--- src/rtl/uart_rx.sv ---
// rtl/uart_rx.sv - 16x oversampling UART receiver with start-bit glitch rejection and framing-error flag
module uart_rx #(
    parameter int DBIT    = 8,
    parameter int SB_TICK = 16
) (
    input  logic            clk,
    input  logic            reset,
    input  logic            i_rx,
    input  logic            i_s_tick,
    output logic [DBIT-1:0] o_dout,
    output logic            o_rx_done,
    output logic            o_frame_err,
    output logic            o_rx_busy
);

    localparam int NW = (DBIT > 1) ? $clog2(DBIT) : 1;
    // Tick counter widens only when the stop period exceeds 16 ticks (1.5 / 2 stop bits)
    localparam int SW = (SB_TICK > 16) ? $clog2(SB_TICK) : 4;

    typedef enum logic [1:0] {IDLE, START, DATA, STOP} state_t;

    state_t            state_q, state_d;
    logic [SW-1:0]     s_q, s_d;
    logic [NW-1:0]     n_q, n_d;
    logic [DBIT-1:0]   b_q, b_d;
    logic [DBIT-1:0]   dout_q, dout_d;
    logic              done_q, done_d;
    logic              ferr_q, ferr_d;
    logic              rx_meta_q, rx_meta_d;
    logic              rx_s_q, rx_s_d;

    always_ff @(posedge clk or negedge reset) begin
        if (!reset) begin
            state_q   <= IDLE;
            s_q       <= '0;
            n_q       <= '0;
            b_q       <= '0;
            dout_q    <= '0;
            done_q    <= 1'b0;
            ferr_q    <= 1'b0;
            rx_meta_q <= 1'b1;
            rx_s_q    <= 1'b1;
        end else begin
            state_q   <= state_d;
            s_q       <= s_d;
            n_q       <= n_d;
            b_q       <= b_d;
            dout_q    <= dout_d;
            done_q    <= done_d;
            ferr_q    <= ferr_d;
            rx_meta_q <= rx_meta_d;
            rx_s_q    <= rx_s_d;
        end
    end

    always_comb begin
        rx_meta_d = i_rx;
        rx_s_d    = rx_meta_q;
        state_d   = state_q;
        s_d       = s_q;
        n_d       = n_q;
        b_d       = b_q;
        dout_d    = dout_q;
        ferr_d    = ferr_q;
        done_d    = 1'b0;

        unique case (state_q)
            IDLE: begin
                // Falling edge is acted on immediately so the start-bit midpoint is tick-aligned
                if (!rx_s_q) begin
                    state_d = START;
                    s_d     = '0;
                end
            end
            START: begin
                if (i_s_tick) begin
                    if (s_q == SW'(7)) begin
                        if (!rx_s_q) begin
                            state_d = DATA;
                            s_d     = '0;
                            n_d     = '0;
                        end else begin
                            state_d = IDLE;
                        end
                    end else begin
                        s_d = s_q + SW'(1);
                    end
                end
            end
            DATA: begin
                if (i_s_tick) begin
                    if (s_q == SW'(15)) begin
                        b_d = {rx_s_q, b_q[DBIT-1:1]};
                        s_d = '0;
                        if (n_q == NW'(DBIT - 1)) begin
                            state_d = STOP;
                        end else begin
                            n_d = n_q + NW'(1);
                        end
                    end else begin
                        s_d = s_q + SW'(1);
                    end
                end
            end
            STOP: begin
                if (i_s_tick) begin
                    if (s_q == SW'(SB_TICK - 1)) begin
                        dout_d  = b_q;
                        ferr_d  = ~rx_s_q;
                        done_d  = 1'b1;
                        state_d = IDLE;
                    end else begin
                        s_d = s_q + SW'(1);
                    end
                end
            end
            default: state_d = IDLE;
        endcase
    end

    assign o_dout      = dout_q;
    assign o_rx_done   = done_q;
    assign o_frame_err = ferr_q;
    assign o_rx_busy   = (state_q != IDLE);

endmodule

--- config.mk ---
export PLATFORM = ihp-sg13g2
export DESIGN_NAME = uart_rx
export DESIGN_NICKNAME = d
export VERILOG_FILES = /design/src/rtl/uart_rx.sv
export SDC_FILE = /design/constraint.sdc
export NUM_CORES = 1
export LEC_CHECK = 0
export BUFFER_PORTS_ARGS = -buffer_cell sg13g2_buf_2
export CAP_MARGIN = 15
export CORE_MARGIN = 24
export CORE_UTILIZATION = 30
export CTS_BUF_LIST = sg13g2_buf_8
export DETAILED_ROUTE_END_ITERATION = 8
export PLACE_DENSITY = 0.48
export SLEW_MARGIN = 20
export SYNTH_ARGS = -nofsm -noshare
export SYNTH_HDL_FRONTEND = slang
export SYNTH_SLANG_ARGS = --single-unit
--- constraint.sdc ---
create_clock -name clk -period 2.7 [get_ports clk]
set_input_delay 0.54 -clock clk [delete_from_list [all_inputs] [get_ports clk]]
set_output_delay 0.54 -clock clk [all_outputs]
set_load 0.1 [all_outputs]
---- Yosys cells after proc, flatten, opt, wreduce, memory -nomap -nowiden ----
Cells that the tools add are included.
word-level totals
  memories kept ........................... 0
  register bits ........................... 29
  memory bits (writable) .................. 0
  output and inout port bits .............. 11
  latch bits .............................. 0
  logic and storage cells ................. 65
  input port bits ......................... 4
  bits in read-only memories .............. 0
operators by class
  equal/unequal tests ..................... 17
  bitwise operators ....................... 1
  add/subtract/negate cells ............... 2
  multiplexer cells ....................... 28
  div/mod/pow operators ................... 0
  magnitude comparators ................... 0
  shift-type cells ........................ 0
  multiply operators ...................... 0
  reductions and logical operators ........ 8
operators with widths
  kind                 number
  $mux 4               7
  $ne 2x2->1 const B   11
  $mux 2               9
  $mux 3               6
  $pmux 4 s4           1
  $pmux 2 s4           1
  $reduce_and 8->1     1
  $reduce_and 7->1     1
  $pmux 3 s2           1
  $reduce_and 3->1     2
  $add 4x1->4 const B  1
  $eq 2x2->1 const B   2
  $eq 4x3->1 const B   1
  $eq 4x4->1 const B   1
  $reduce_and 4->1     1
  $reduce_bool 2->1    2
  $add 3x1->3 const B  1
  $eq 3x3->1 const B   1
  $mux 1               3
  $eq 2x1->1 const B   1
  $logic_not 2->1      1
  $not 1->1            1

---- Depth between registers and ports, before layout ----
Gate-level depths: netlist of run 1.
  word-level depth ........................ 5
  depth in mapped cells ................... 6
  depth with buffers taken out ............ 4

---- Worst setup path after synthesis of run 1 ----
No wires, ideal clock.
  kind .................................... input to register
  from .................................... input port i_s_tick
  to ...................................... register dout_q[1], in the netlist o_dout[1]
  slack ................................... 1.380 ns
  stages .................................. 5
  data arrival time ....................... 1.196 ns
  path buffers ............................ 2
  data required time ...................... 2.576 ns
  library setup time ...................... 0.124 ns
  cell sequence ........................... and4_1 buf_2 nand4_1 buf_4 mux2_1
on the way
  word-level cells in the longest chain between the ends .. 1
ends and longest elaborated chain
  what                        RTL line  RTL
  start, declared             9         input logic i_s_tick,
  $reduce_and 3->1 (no line)  -
  end signal, assigned        48        dout_q <= dout_d;
  end, declared               26        logic [DBIT-1:0] dout_q, dout_d;
No other way between the ends.
A chain may end at the register's enable or synchronous reset.

---- Worst setup path after layout of run 1 ----
  from .................................... input port i_s_tick
  to ...................................... register dout_q[4], in the netlist o_dout[4]
The elaborated chain is that of the path after synthesis.

==> results.toml, run 1 <==
[status]
outcome = "complete, no violations"

[cells_and_area]
syn2layout_area_growth_pct = 12.8
fin_nets = 150
antenna_cells = 0
layout-drive-gt1-share_pct = 16.3
design_area_um2 = 2750

[yosys]
synth_ff_type = "dfrbpq_1"
syn_nets = 122
ys_warn_count = 1
synth_cells = 118
synth_cell_type_count = 24
syn_area_um2 = 2430
avgSynthCellArea_um2 = 20.6
ys_ff_latch = 29
yosysSeqAreaShare_pct = 58.4

[floorplanning]
tap_cells = 0
dieWidth_um = 138
ioPinCount = 15
fp.coreArea_um2 = 7800
start_util_pct = 31.2
die_h_um = 138
rows = 23
fp.dieArea_um2 = 19100

[cts]
clockBufferDepth = 2
root_buffer = "buf_8"
worstSkewPairLatency_ns = 0.17
cts_setup_buffers = 0
htreeDepth = 3
ctsResizeCount = 0
numCtsBuffers = 9
clkTransAtPathRegs_ns = 0.02
hold_buffers = 0
cts_sinks = 29
cts_tree = "built"

[routing]
dr.pass1.iters = 4
initialDrtViolationCount = 24
drc = 0
totalWireLength_um = 3580
post_drt_wl_per_cell_um = 24.4
ant_nets = 0
vias = 896
avgViaCountPerCell = 6.10

[power]
power.leakage_nw = 329
switchingPower_mw = 0.236
p_clk_share_pct = 31.9
p_int_mw = 0.928
swShare_pct = 20.3
seq_power_share_pct = 57.2
power.total_mw = 1.16
power_density_nw_per_um2 = 424
ir_worst_vdd_v = 0.00326
p_comb_share_pct = 10.9

[placement]
finalWeightedCongestion = 0.471
portBuffers = 14
dpl.hpwl_um = 2670
place_area_um2 = 2520

[sta]
period_minus_slack_ns = 1.51
finalHoldViolations = 0
slew_headroom_pct = 89.1
rsz0062_at_grt = "false"
setup_violations = 0
finalCritPeriodShare_pct = 55.9
skew_ns = 0.00218
finalSetupTns_ns = 0
drv_slew = 0
worst_pin_slew_ns = 0.273
fmax_ghz = 0.662
drv_fanout = 0
holdWs_ns = 0.195

[setup_path]
arrival_ns = 1.56
critPathRequiredTime_ns = 2.75
start_kind = "primary input"
cp_max_fo = 8
end_kind = "flop"
critPathKind = "primary input to flop"

[global_routing]
grt_pass1_wl_um = 5810
track_usage_pct = 2.84
overflow = 0
grt_pass1_vias = 955
antenna_found_initial = 0
grt_max_degree = 9

[job]
maxCapViolCount = 0

[min_path]
hold_path.class = "flop to flop"
[layer usage]
metal   routed length, um  up-vias  part of all wire [%]  track usage [%]
Metal5                  0        -                     0                0
Metal4                 36        0                   1.0                0
Metal2               2010      397                    56             7.35
Metal3               1540        4                    43             4.36
Metal1                  -      495                     -                -
[metrics by stage]
step	setup slack [ns]	instances	util [%]
6_report	1.19	147	35.2
5_1_grt	1.09	147	35.2
4_1_cts	1.17	147	35.2
3_5_place_dp	0.989	135	32.2
3_3_place_gp	1.01	135	32.2
2_1_floorplan	1.38	118	-
[flip-flops by register name, indices dropped and copies added (netlist names)]
register	count
rx_meta_q	1
o_rx_done	1
n_q	3
o_dout	8
s_q	4
o_frame_err	1
b_q	8
state_q	2
rx_s_q	1
[layout by cell type (no fill, tap or decap)]
cell	synthesis	routed
buf_1	0	9
dfrbpq_1	29	29
nor2b_1	5	5
nor2_1	4	4
or4_1	1	1
nand4_1	4	4
nand2b_1	3	3
nor3_1	2	2
and3_1	2	2
nand2_1	10	10
a21oi_1	7	7
and4_1	1	1
nor3_2	1	1
buf_2	1	14
mux2_1	15	15
nand3_1	4	4
buf_8	3	9
a221oi_1	1	1
and2_1	3	3
nor4_1	1	1
inv_1	6	9
o21ai_1	6	6
a21o_1	5	5
a22oi_1	2	2
[cells by family (layout without fill, tap and decap cells)]
family                 after synthesis  count (layout)  share of synthesized area [%]
flip-flops                          29              29                           58.4
AND/OR/NAND/NOR                     41              41                           15.7
multiplexers                        15              15                           11.2
buffers and inverters               12              41                           5.82
AO/OA/AOI/OAI                       21              21                           8.95
[critical path: stages]
cell and delay (ns):
buf_2 0.08, and4_1 0.24, nand4_1 0.29, buf_1 0.24, mux2_1 0.17
[synthesized netlist by cell type, drive strengths merged (4+ instances only)]
cell | n | area (um^2)
a21o | 5 | 63.5
a21oi | 7 | 63.5
buf | 6 | 109
dfrbpq | 29 | 1420
inv | 6 | 32.7
mux2 | 15 | 272
nand2 | 10 | 72.6
nand3 | 4 | 36.3
nand4 | 4 | 43.5
nor2 | 4 | 29.0
nor2b | 5 | 45.4
o21ai | 6 | 54.4
[power groups by stage]
stage	clock (mW)	sequential, mW	combinational [mW]
2_1_floorplan	0	0.658	0.127
3_3_place_gp	0	0.670	0.129
3_5_place_dp	0	0.669	0.129
4_1_cts	0.381	0.665	0.129
5_1_grt	0.398	0.673	0.141
6_report	0.372	0.666	0.127
[worst paths after layout]
path,start,cells after the start,to,slack (ns)
max,i_s_tick,5,o_dout[4],1.19
min,rx_meta_q,0,rx_s_q,0.19
max reg2reg,s_q[0],4,o_dout[4],1.38
min reg2reg,rx_meta_q,0,rx_s_q,0.19
max in group asynchronous,reset,3,b_q[3],1.64
min in group asynchronous,reset,1,state_q[1],0.62
[final cells by class]
type,instances,area (um^2)
fillers,508,5060
flip-flops and latches,29,1420
multi-input cells,77,871
clock buffers,9,212
repair buffers,23,192
inverters,6,32.7
clock inverters,3,16.3
Power figures use the tool's default switching activity.
==> inputs of run 2 (changes only) <==
--- a/config.mk
+++ b/config.mk
@@ -11,7 +11,7 @@
 export CORE_UTILIZATION = 30
 export CTS_BUF_LIST = sg13g2_buf_8
 export DETAILED_ROUTE_END_ITERATION = 8
-export PLACE_DENSITY = 0.48
+export PLACE_DENSITY = 0.5
 export SLEW_MARGIN = 20
 export SYNTH_ARGS = -nofsm -noshare
 export SYNTH_HDL_FRONTEND = slang
==> constraint.sdc (replaced) <==
create_clock -name clk -period 1.3 [get_ports clk]
set_input_delay 0.26 -clock clk [delete_from_list [all_inputs] [get_ports clk]]
set_output_delay 0.26 -clock clk [all_outputs]
set_load 0.1 [all_outputs]
==> run 2 against run 1 <==
Core utilization is 0.40 points higher. Via count is 1.9% higher. Non-clock buffer count is 4 higher. Die area stayed put. Register-to-register slack worse by 1.2 ns. Critical path type is now flop to flop. Largest power group unchanged.
==> results.toml, run 2 (same netlist as run 1, synthesis figures left out) <==
[cts]
numCtsBuffers = 9
cts_tree = "built"
clockBufferDepth = 2
ctsResizeCount = 0
cts_setup_buffers = 0
clkTransAtPathRegs_ns = 0.03
worstSkewPairLatency_ns = 0.17
hold_buffers = 0
htreeDepth = 3
root_buffer = "buf_8"
cts_sinks = 29

[routing]
ant_nets = 0
wl_metal2_um = 2010
wl_metal4_um = 55
vias = 913
initialDrtViolationCount = 19
avgViaCountPerCell = 6.05
totalWireLength_um = 3660
dr.pass1.iters = 4
post_drt_wl_per_cell_um = 24.2
drc = 0
wl_metal3_um = 1590

[cells_and_area]
antenna_cells = 0
final_cell_mix = "dfrbpq_1 (29), mux2_1 (15), buf_2 (15), buf_1 (12), nand2_1 (10)"
fin_nets = 154
final_cells = 151
design_area_um2 = 2780
layout-drive-gt1-share_pct = 16.6
n_fill_cell = 528
final_common_cell = "dfrbpq_1"
syn2layout_area_growth_pct = 14.1

[setup_path]
rrSetupSlack_ns = 0.17
critPathRequiredTime_ns = 1.35
worst_r2r_path_depth = 4
arrival_ns = 1.18
r2r-end = "o_dout[6]"
end_kind = "flop"
start_kind = "flop"
r2r-start = "s_q[0]"
cp_max_fo = 8
critPathKind = "flop to flop"

[power]
ir_worst_vdd_v = 0.00484
power.total_mw = 2.42
power.leakage_nw = 324
power_density_nw_per_um2 = 873

[global_routing]
grt.busiest_layer = "Metal2"
metal3_usage_pct = 4.42
grt_pass1_vias = 969
use_metal2_pct = 7.28
track_usage_pct = 2.84
grt_max_degree = 9
overflow = 0
antenna_found_initial = 0
use_metal4_pct = 0
grt_pass1_wl_um = 5850

[placement]
place_area_um2 = 2550
portBuffers = 14
dp_slack_ns = 0.0785
dpl.hpwl_um = 2790
dp_cells = 139
finalWeightedCongestion = 0.470

[sta]
setup_violations = 0
fmax_ghz = 0.881
drv_fanout = 0
drv_slew = 0
finalSetupTns_ns = 0
slew_headroom_pct = 90.7
skew_ns = 0.00334
worst_pin_slew_ns = 0.233
period_minus_slack_ns = 1.13
rsz0062_at_grt = "false"
finalCritPeriodShare_pct = 87.3
fin_ws_ns = 0.165
finalHoldViolations = 0

[floorplanning]
die_h_um = 138
start_util_pct = 31.2
ioPinCount = 15
fp.dieArea_um2 = 19100
dieWidth_um = 138
tap_cells = 0
fp.coreArea_um2 = 7800
rows = 23

[job]
maxCapViolCount = 0

[min_path]
hold_path.class = "flop to flop"
hold_path_depth = 0
min_to = "rx_s_q"
hp-start = "rx_meta_q"

[status]
outcome = "complete, no violations"
-- run 2: per-stage QoR --
stage / utilization, % / hold slack, ns
6_report: 35.6 / 0.195
5_1_grt: 35.6 / 0.191
4_1_cts: 35.6 / 0.194
3_5_place_dp: 32.6 / 0.191
3_3_place_gp: 32.6 / 0.187
2_1_floorplan: - / 0.184
-- run 2: worst max-delay path by stage --
stage	start	endpoint	slack, ns
2_1_floorplan	i_s_tick	o_dout[1]	0.26
3_3_place_gp	i_s_tick	o_dout[6]	0.08
3_5_place_dp	i_s_tick	o_dout[5]	0.08
4_1_cts	state_q[0]	o_rx_busy	0.14
5_1_grt	s_q[0]	o_dout[6]	0.06
6_report	s_q[0]	o_dout[6]	0.17
-- run 2: layout make-up --
cell class / count / area [um^2] / share of cell area [%]
Timing Repair Buffer: 27 / 223 / 8.04
Multi-Input combinational cell: 77 / 871 / 31.4
Clock inverter: 3 / 16.3 / 0.588
Clock buffer: 9 / 212 / 7.65
Sequential cell: 29 / 1420 / 51.2
Inverter: 6 / 32.7 / 1.18
-- run 2: metal layers --
layer | up-vias | part of all wire (%)
Metal1 | 503 | -
Metal2 | 396 | 55
Metal3 | 14 | 43
Metal4 | 0 | 1.5
Metal5 | - | 0
-- run 2: power breakdown --
group          internal (mW)  switching, mW
Clock                  0.513          0.259
Combinational          0.107          0.169
Sequential              1.31         0.0673
Total                   1.93          0.494
-- run 2: critical path, cell delays in order, from the launching register on --
cell	delay, ns
dfrbpq_1	0.25
and4_1	0.22
nand4_1	0.18
buf_1	0.20
mux2_1	0.17
==> inputs of run 3 (changes only) <==
--- a/config.mk
+++ b/config.mk
@@ -7,7 +7,6 @@
 export LEC_CHECK = 0
 export BUFFER_PORTS_ARGS = -buffer_cell sg13g2_buf_2
 export CAP_MARGIN = 15
-export CORE_MARGIN = 24
 export CORE_UTILIZATION = 30
 export CTS_BUF_LIST = sg13g2_buf_8
 export DETAILED_ROUTE_END_ITERATION = 8
==> run 3 against run 2 <==
Core utilization up 0.19 points. Maximum frequency fell by 1.8%. Sequential share of layout area down 0.27 points. Clock-buffer cell count unchanged. Critical endpoint unchanged. Largest cell class unchanged.
==> results.toml, run 3 (same netlist as run 1, synthesis figures left out) <==
[status]
outcome = "complete, no violations"

[cts]
ctsResizeCount = 0
clkTransAtPathRegs_ns = 0.03
cts_tree = "built"
cts_setup_buffers = 0
hold_buffers = 0
cts_sinks = 29
clockBufferDepth = 2
numCtsBuffers = 9
root_buffer = "buf_8"
worstSkewPairLatency_ns = 0.17
htreeDepth = 3

[cells_and_area]
final_common_cell = "dfrbpq_1"
syn2layout_area_growth_pct = 14.7
final_cell_mix = "dfrbpq_1 (29), mux2_1 (15), buf_2 (15), buf_1 (14), nand2_1 (10)"
layout-drive-gt1-share_pct = 16.3
n_fill_cell = 500
fin_nets = 156
antenna_cells = 0

[routing]
post_drt_wl_per_cell_um = 24.5
dr.pass1.iters = 4
totalWireLength_um = 3750
initialDrtViolationCount = 40
ant_nets = 0
vias = 947
drc = 0
avgViaCountPerCell = 6.19

[min_path]
hold_path_depth = 0
hold_path.class = "flop to flop"

[setup_path]
end_kind = "flop"
cp_max_fo = 8
start_kind = "flop"
arrival_ns = 1.20
worst_r2r_path_depth = 4
critPathKind = "flop to flop"
rrSetupSlack_ns = 0.14
critPathRequiredTime_ns = 1.35

[sta]
fmax_ghz = 0.865
rsz0062_at_grt = "false"
finalHoldViolations = 0
finalSetupTns_ns = 0
drv_fanout = 0
finalCritPeriodShare_pct = 88.9
setup_violations = 0
drv_slew = 0
slew_headroom_pct = 90.4
worst_pin_slew_ns = 0.240
skew_ns = 0.00268
period_minus_slack_ns = 1.16

[floorplanning]
dieWidth_um = 125
fp.coreArea_um2 = 7800
die_h_um = 125
fp.dieArea_um2 = 15600
ioPinCount = 15
rows = 23
start_util_pct = 31.2
tap_cells = 0

[placement]
dpl.hpwl_um = 2740
finalWeightedCongestion = 0.461
portBuffers = 14

[global_routing]
overflow = 0
grt_pass1_wl_um = 6130
grt_pass1_vias = 958
antenna_found_initial = 0
track_usage_pct = 3.71
grt_max_degree = 9

[job]
maxCapViolCount = 0

[power]
power_density_nw_per_um2 = 875
power.total_mw = 2.44
ir_worst_vdd_v = 0.00668
power.leakage_nw = 328
## run 3: cell count changes in the layout (fill, tap and decap cells not counted), sizes merged
| cell | change |
|---|---|
| buf | +2 |
## run 3: final timing paths
kind,from,endpoint
min reg2reg,rx_meta_q,rx_s_q
min in group asynchronous,reset,s_q[0]
min,rx_meta_q,rx_s_q
max reg2reg,s_q[0],o_dout[6]
max,s_q[0],o_dout[6]
max in group asynchronous,reset,state_q[0]
## run 3: power by group
part | total (mW) | switching [mW] | internal, mW
logic | 0.294 | 0.180 | 0.115
registers | 1.37 | 0.0656 | 1.31
clock network | 0.773 | 0.260 | 0.513
## run 3: layer usage
layer | wire length (um) | vias up | global-route usage, %
Metal1 | - | 506 | -
Metal2 | 2170 | 432 | 9.98
Metal3 | 1560 | 9 | 5.44
Metal4 | 17 | 0 | 0
Metal5 | 0 | - | 0
## run 3: layout make-up
| cell class | instances | area [um^2] | area share [%] |
|---|---|---|---|
| inverters | 6 | 32.7 | 1.17 |
| clock inverters | 3 | 16.3 | 0.585 |
| flip-flops and latches | 29 | 1420 | 50.9 |
| clock buffers | 9 | 212 | 7.61 |
| multi-input cells | 77 | 871 | 31.2 |
| repair buffers | 29 | 238 | 8.52 |
## run 3: per-stage QoR
step | area, um^2 | utilization, % | std cells | setup WS [ns] | hold slack (ns)
CTS | 2790 | 35.8 | 153 | 0.130 | 0.193
global placement | 2560 | 32.8 | 141 | 0.0737 | 0.188
global route | 2790 | 35.8 | 153 | 0.0291 | 0.189
floorplan | 2430 | - | 118 | 0.260 | 0.184
finish | 2790 | 35.8 | 153 | 0.145 | 0.195
detailed placement | 2560 | 32.8 | 141 | 0.0658 | 0.189
## run 3: critical path, stage by stage (launching register included)
cell and delay, ns:
dfrbpq_1 0.25, and4_1 0.26, nand4_1 0.16, buf_1 0.19
mux2_1 0.17
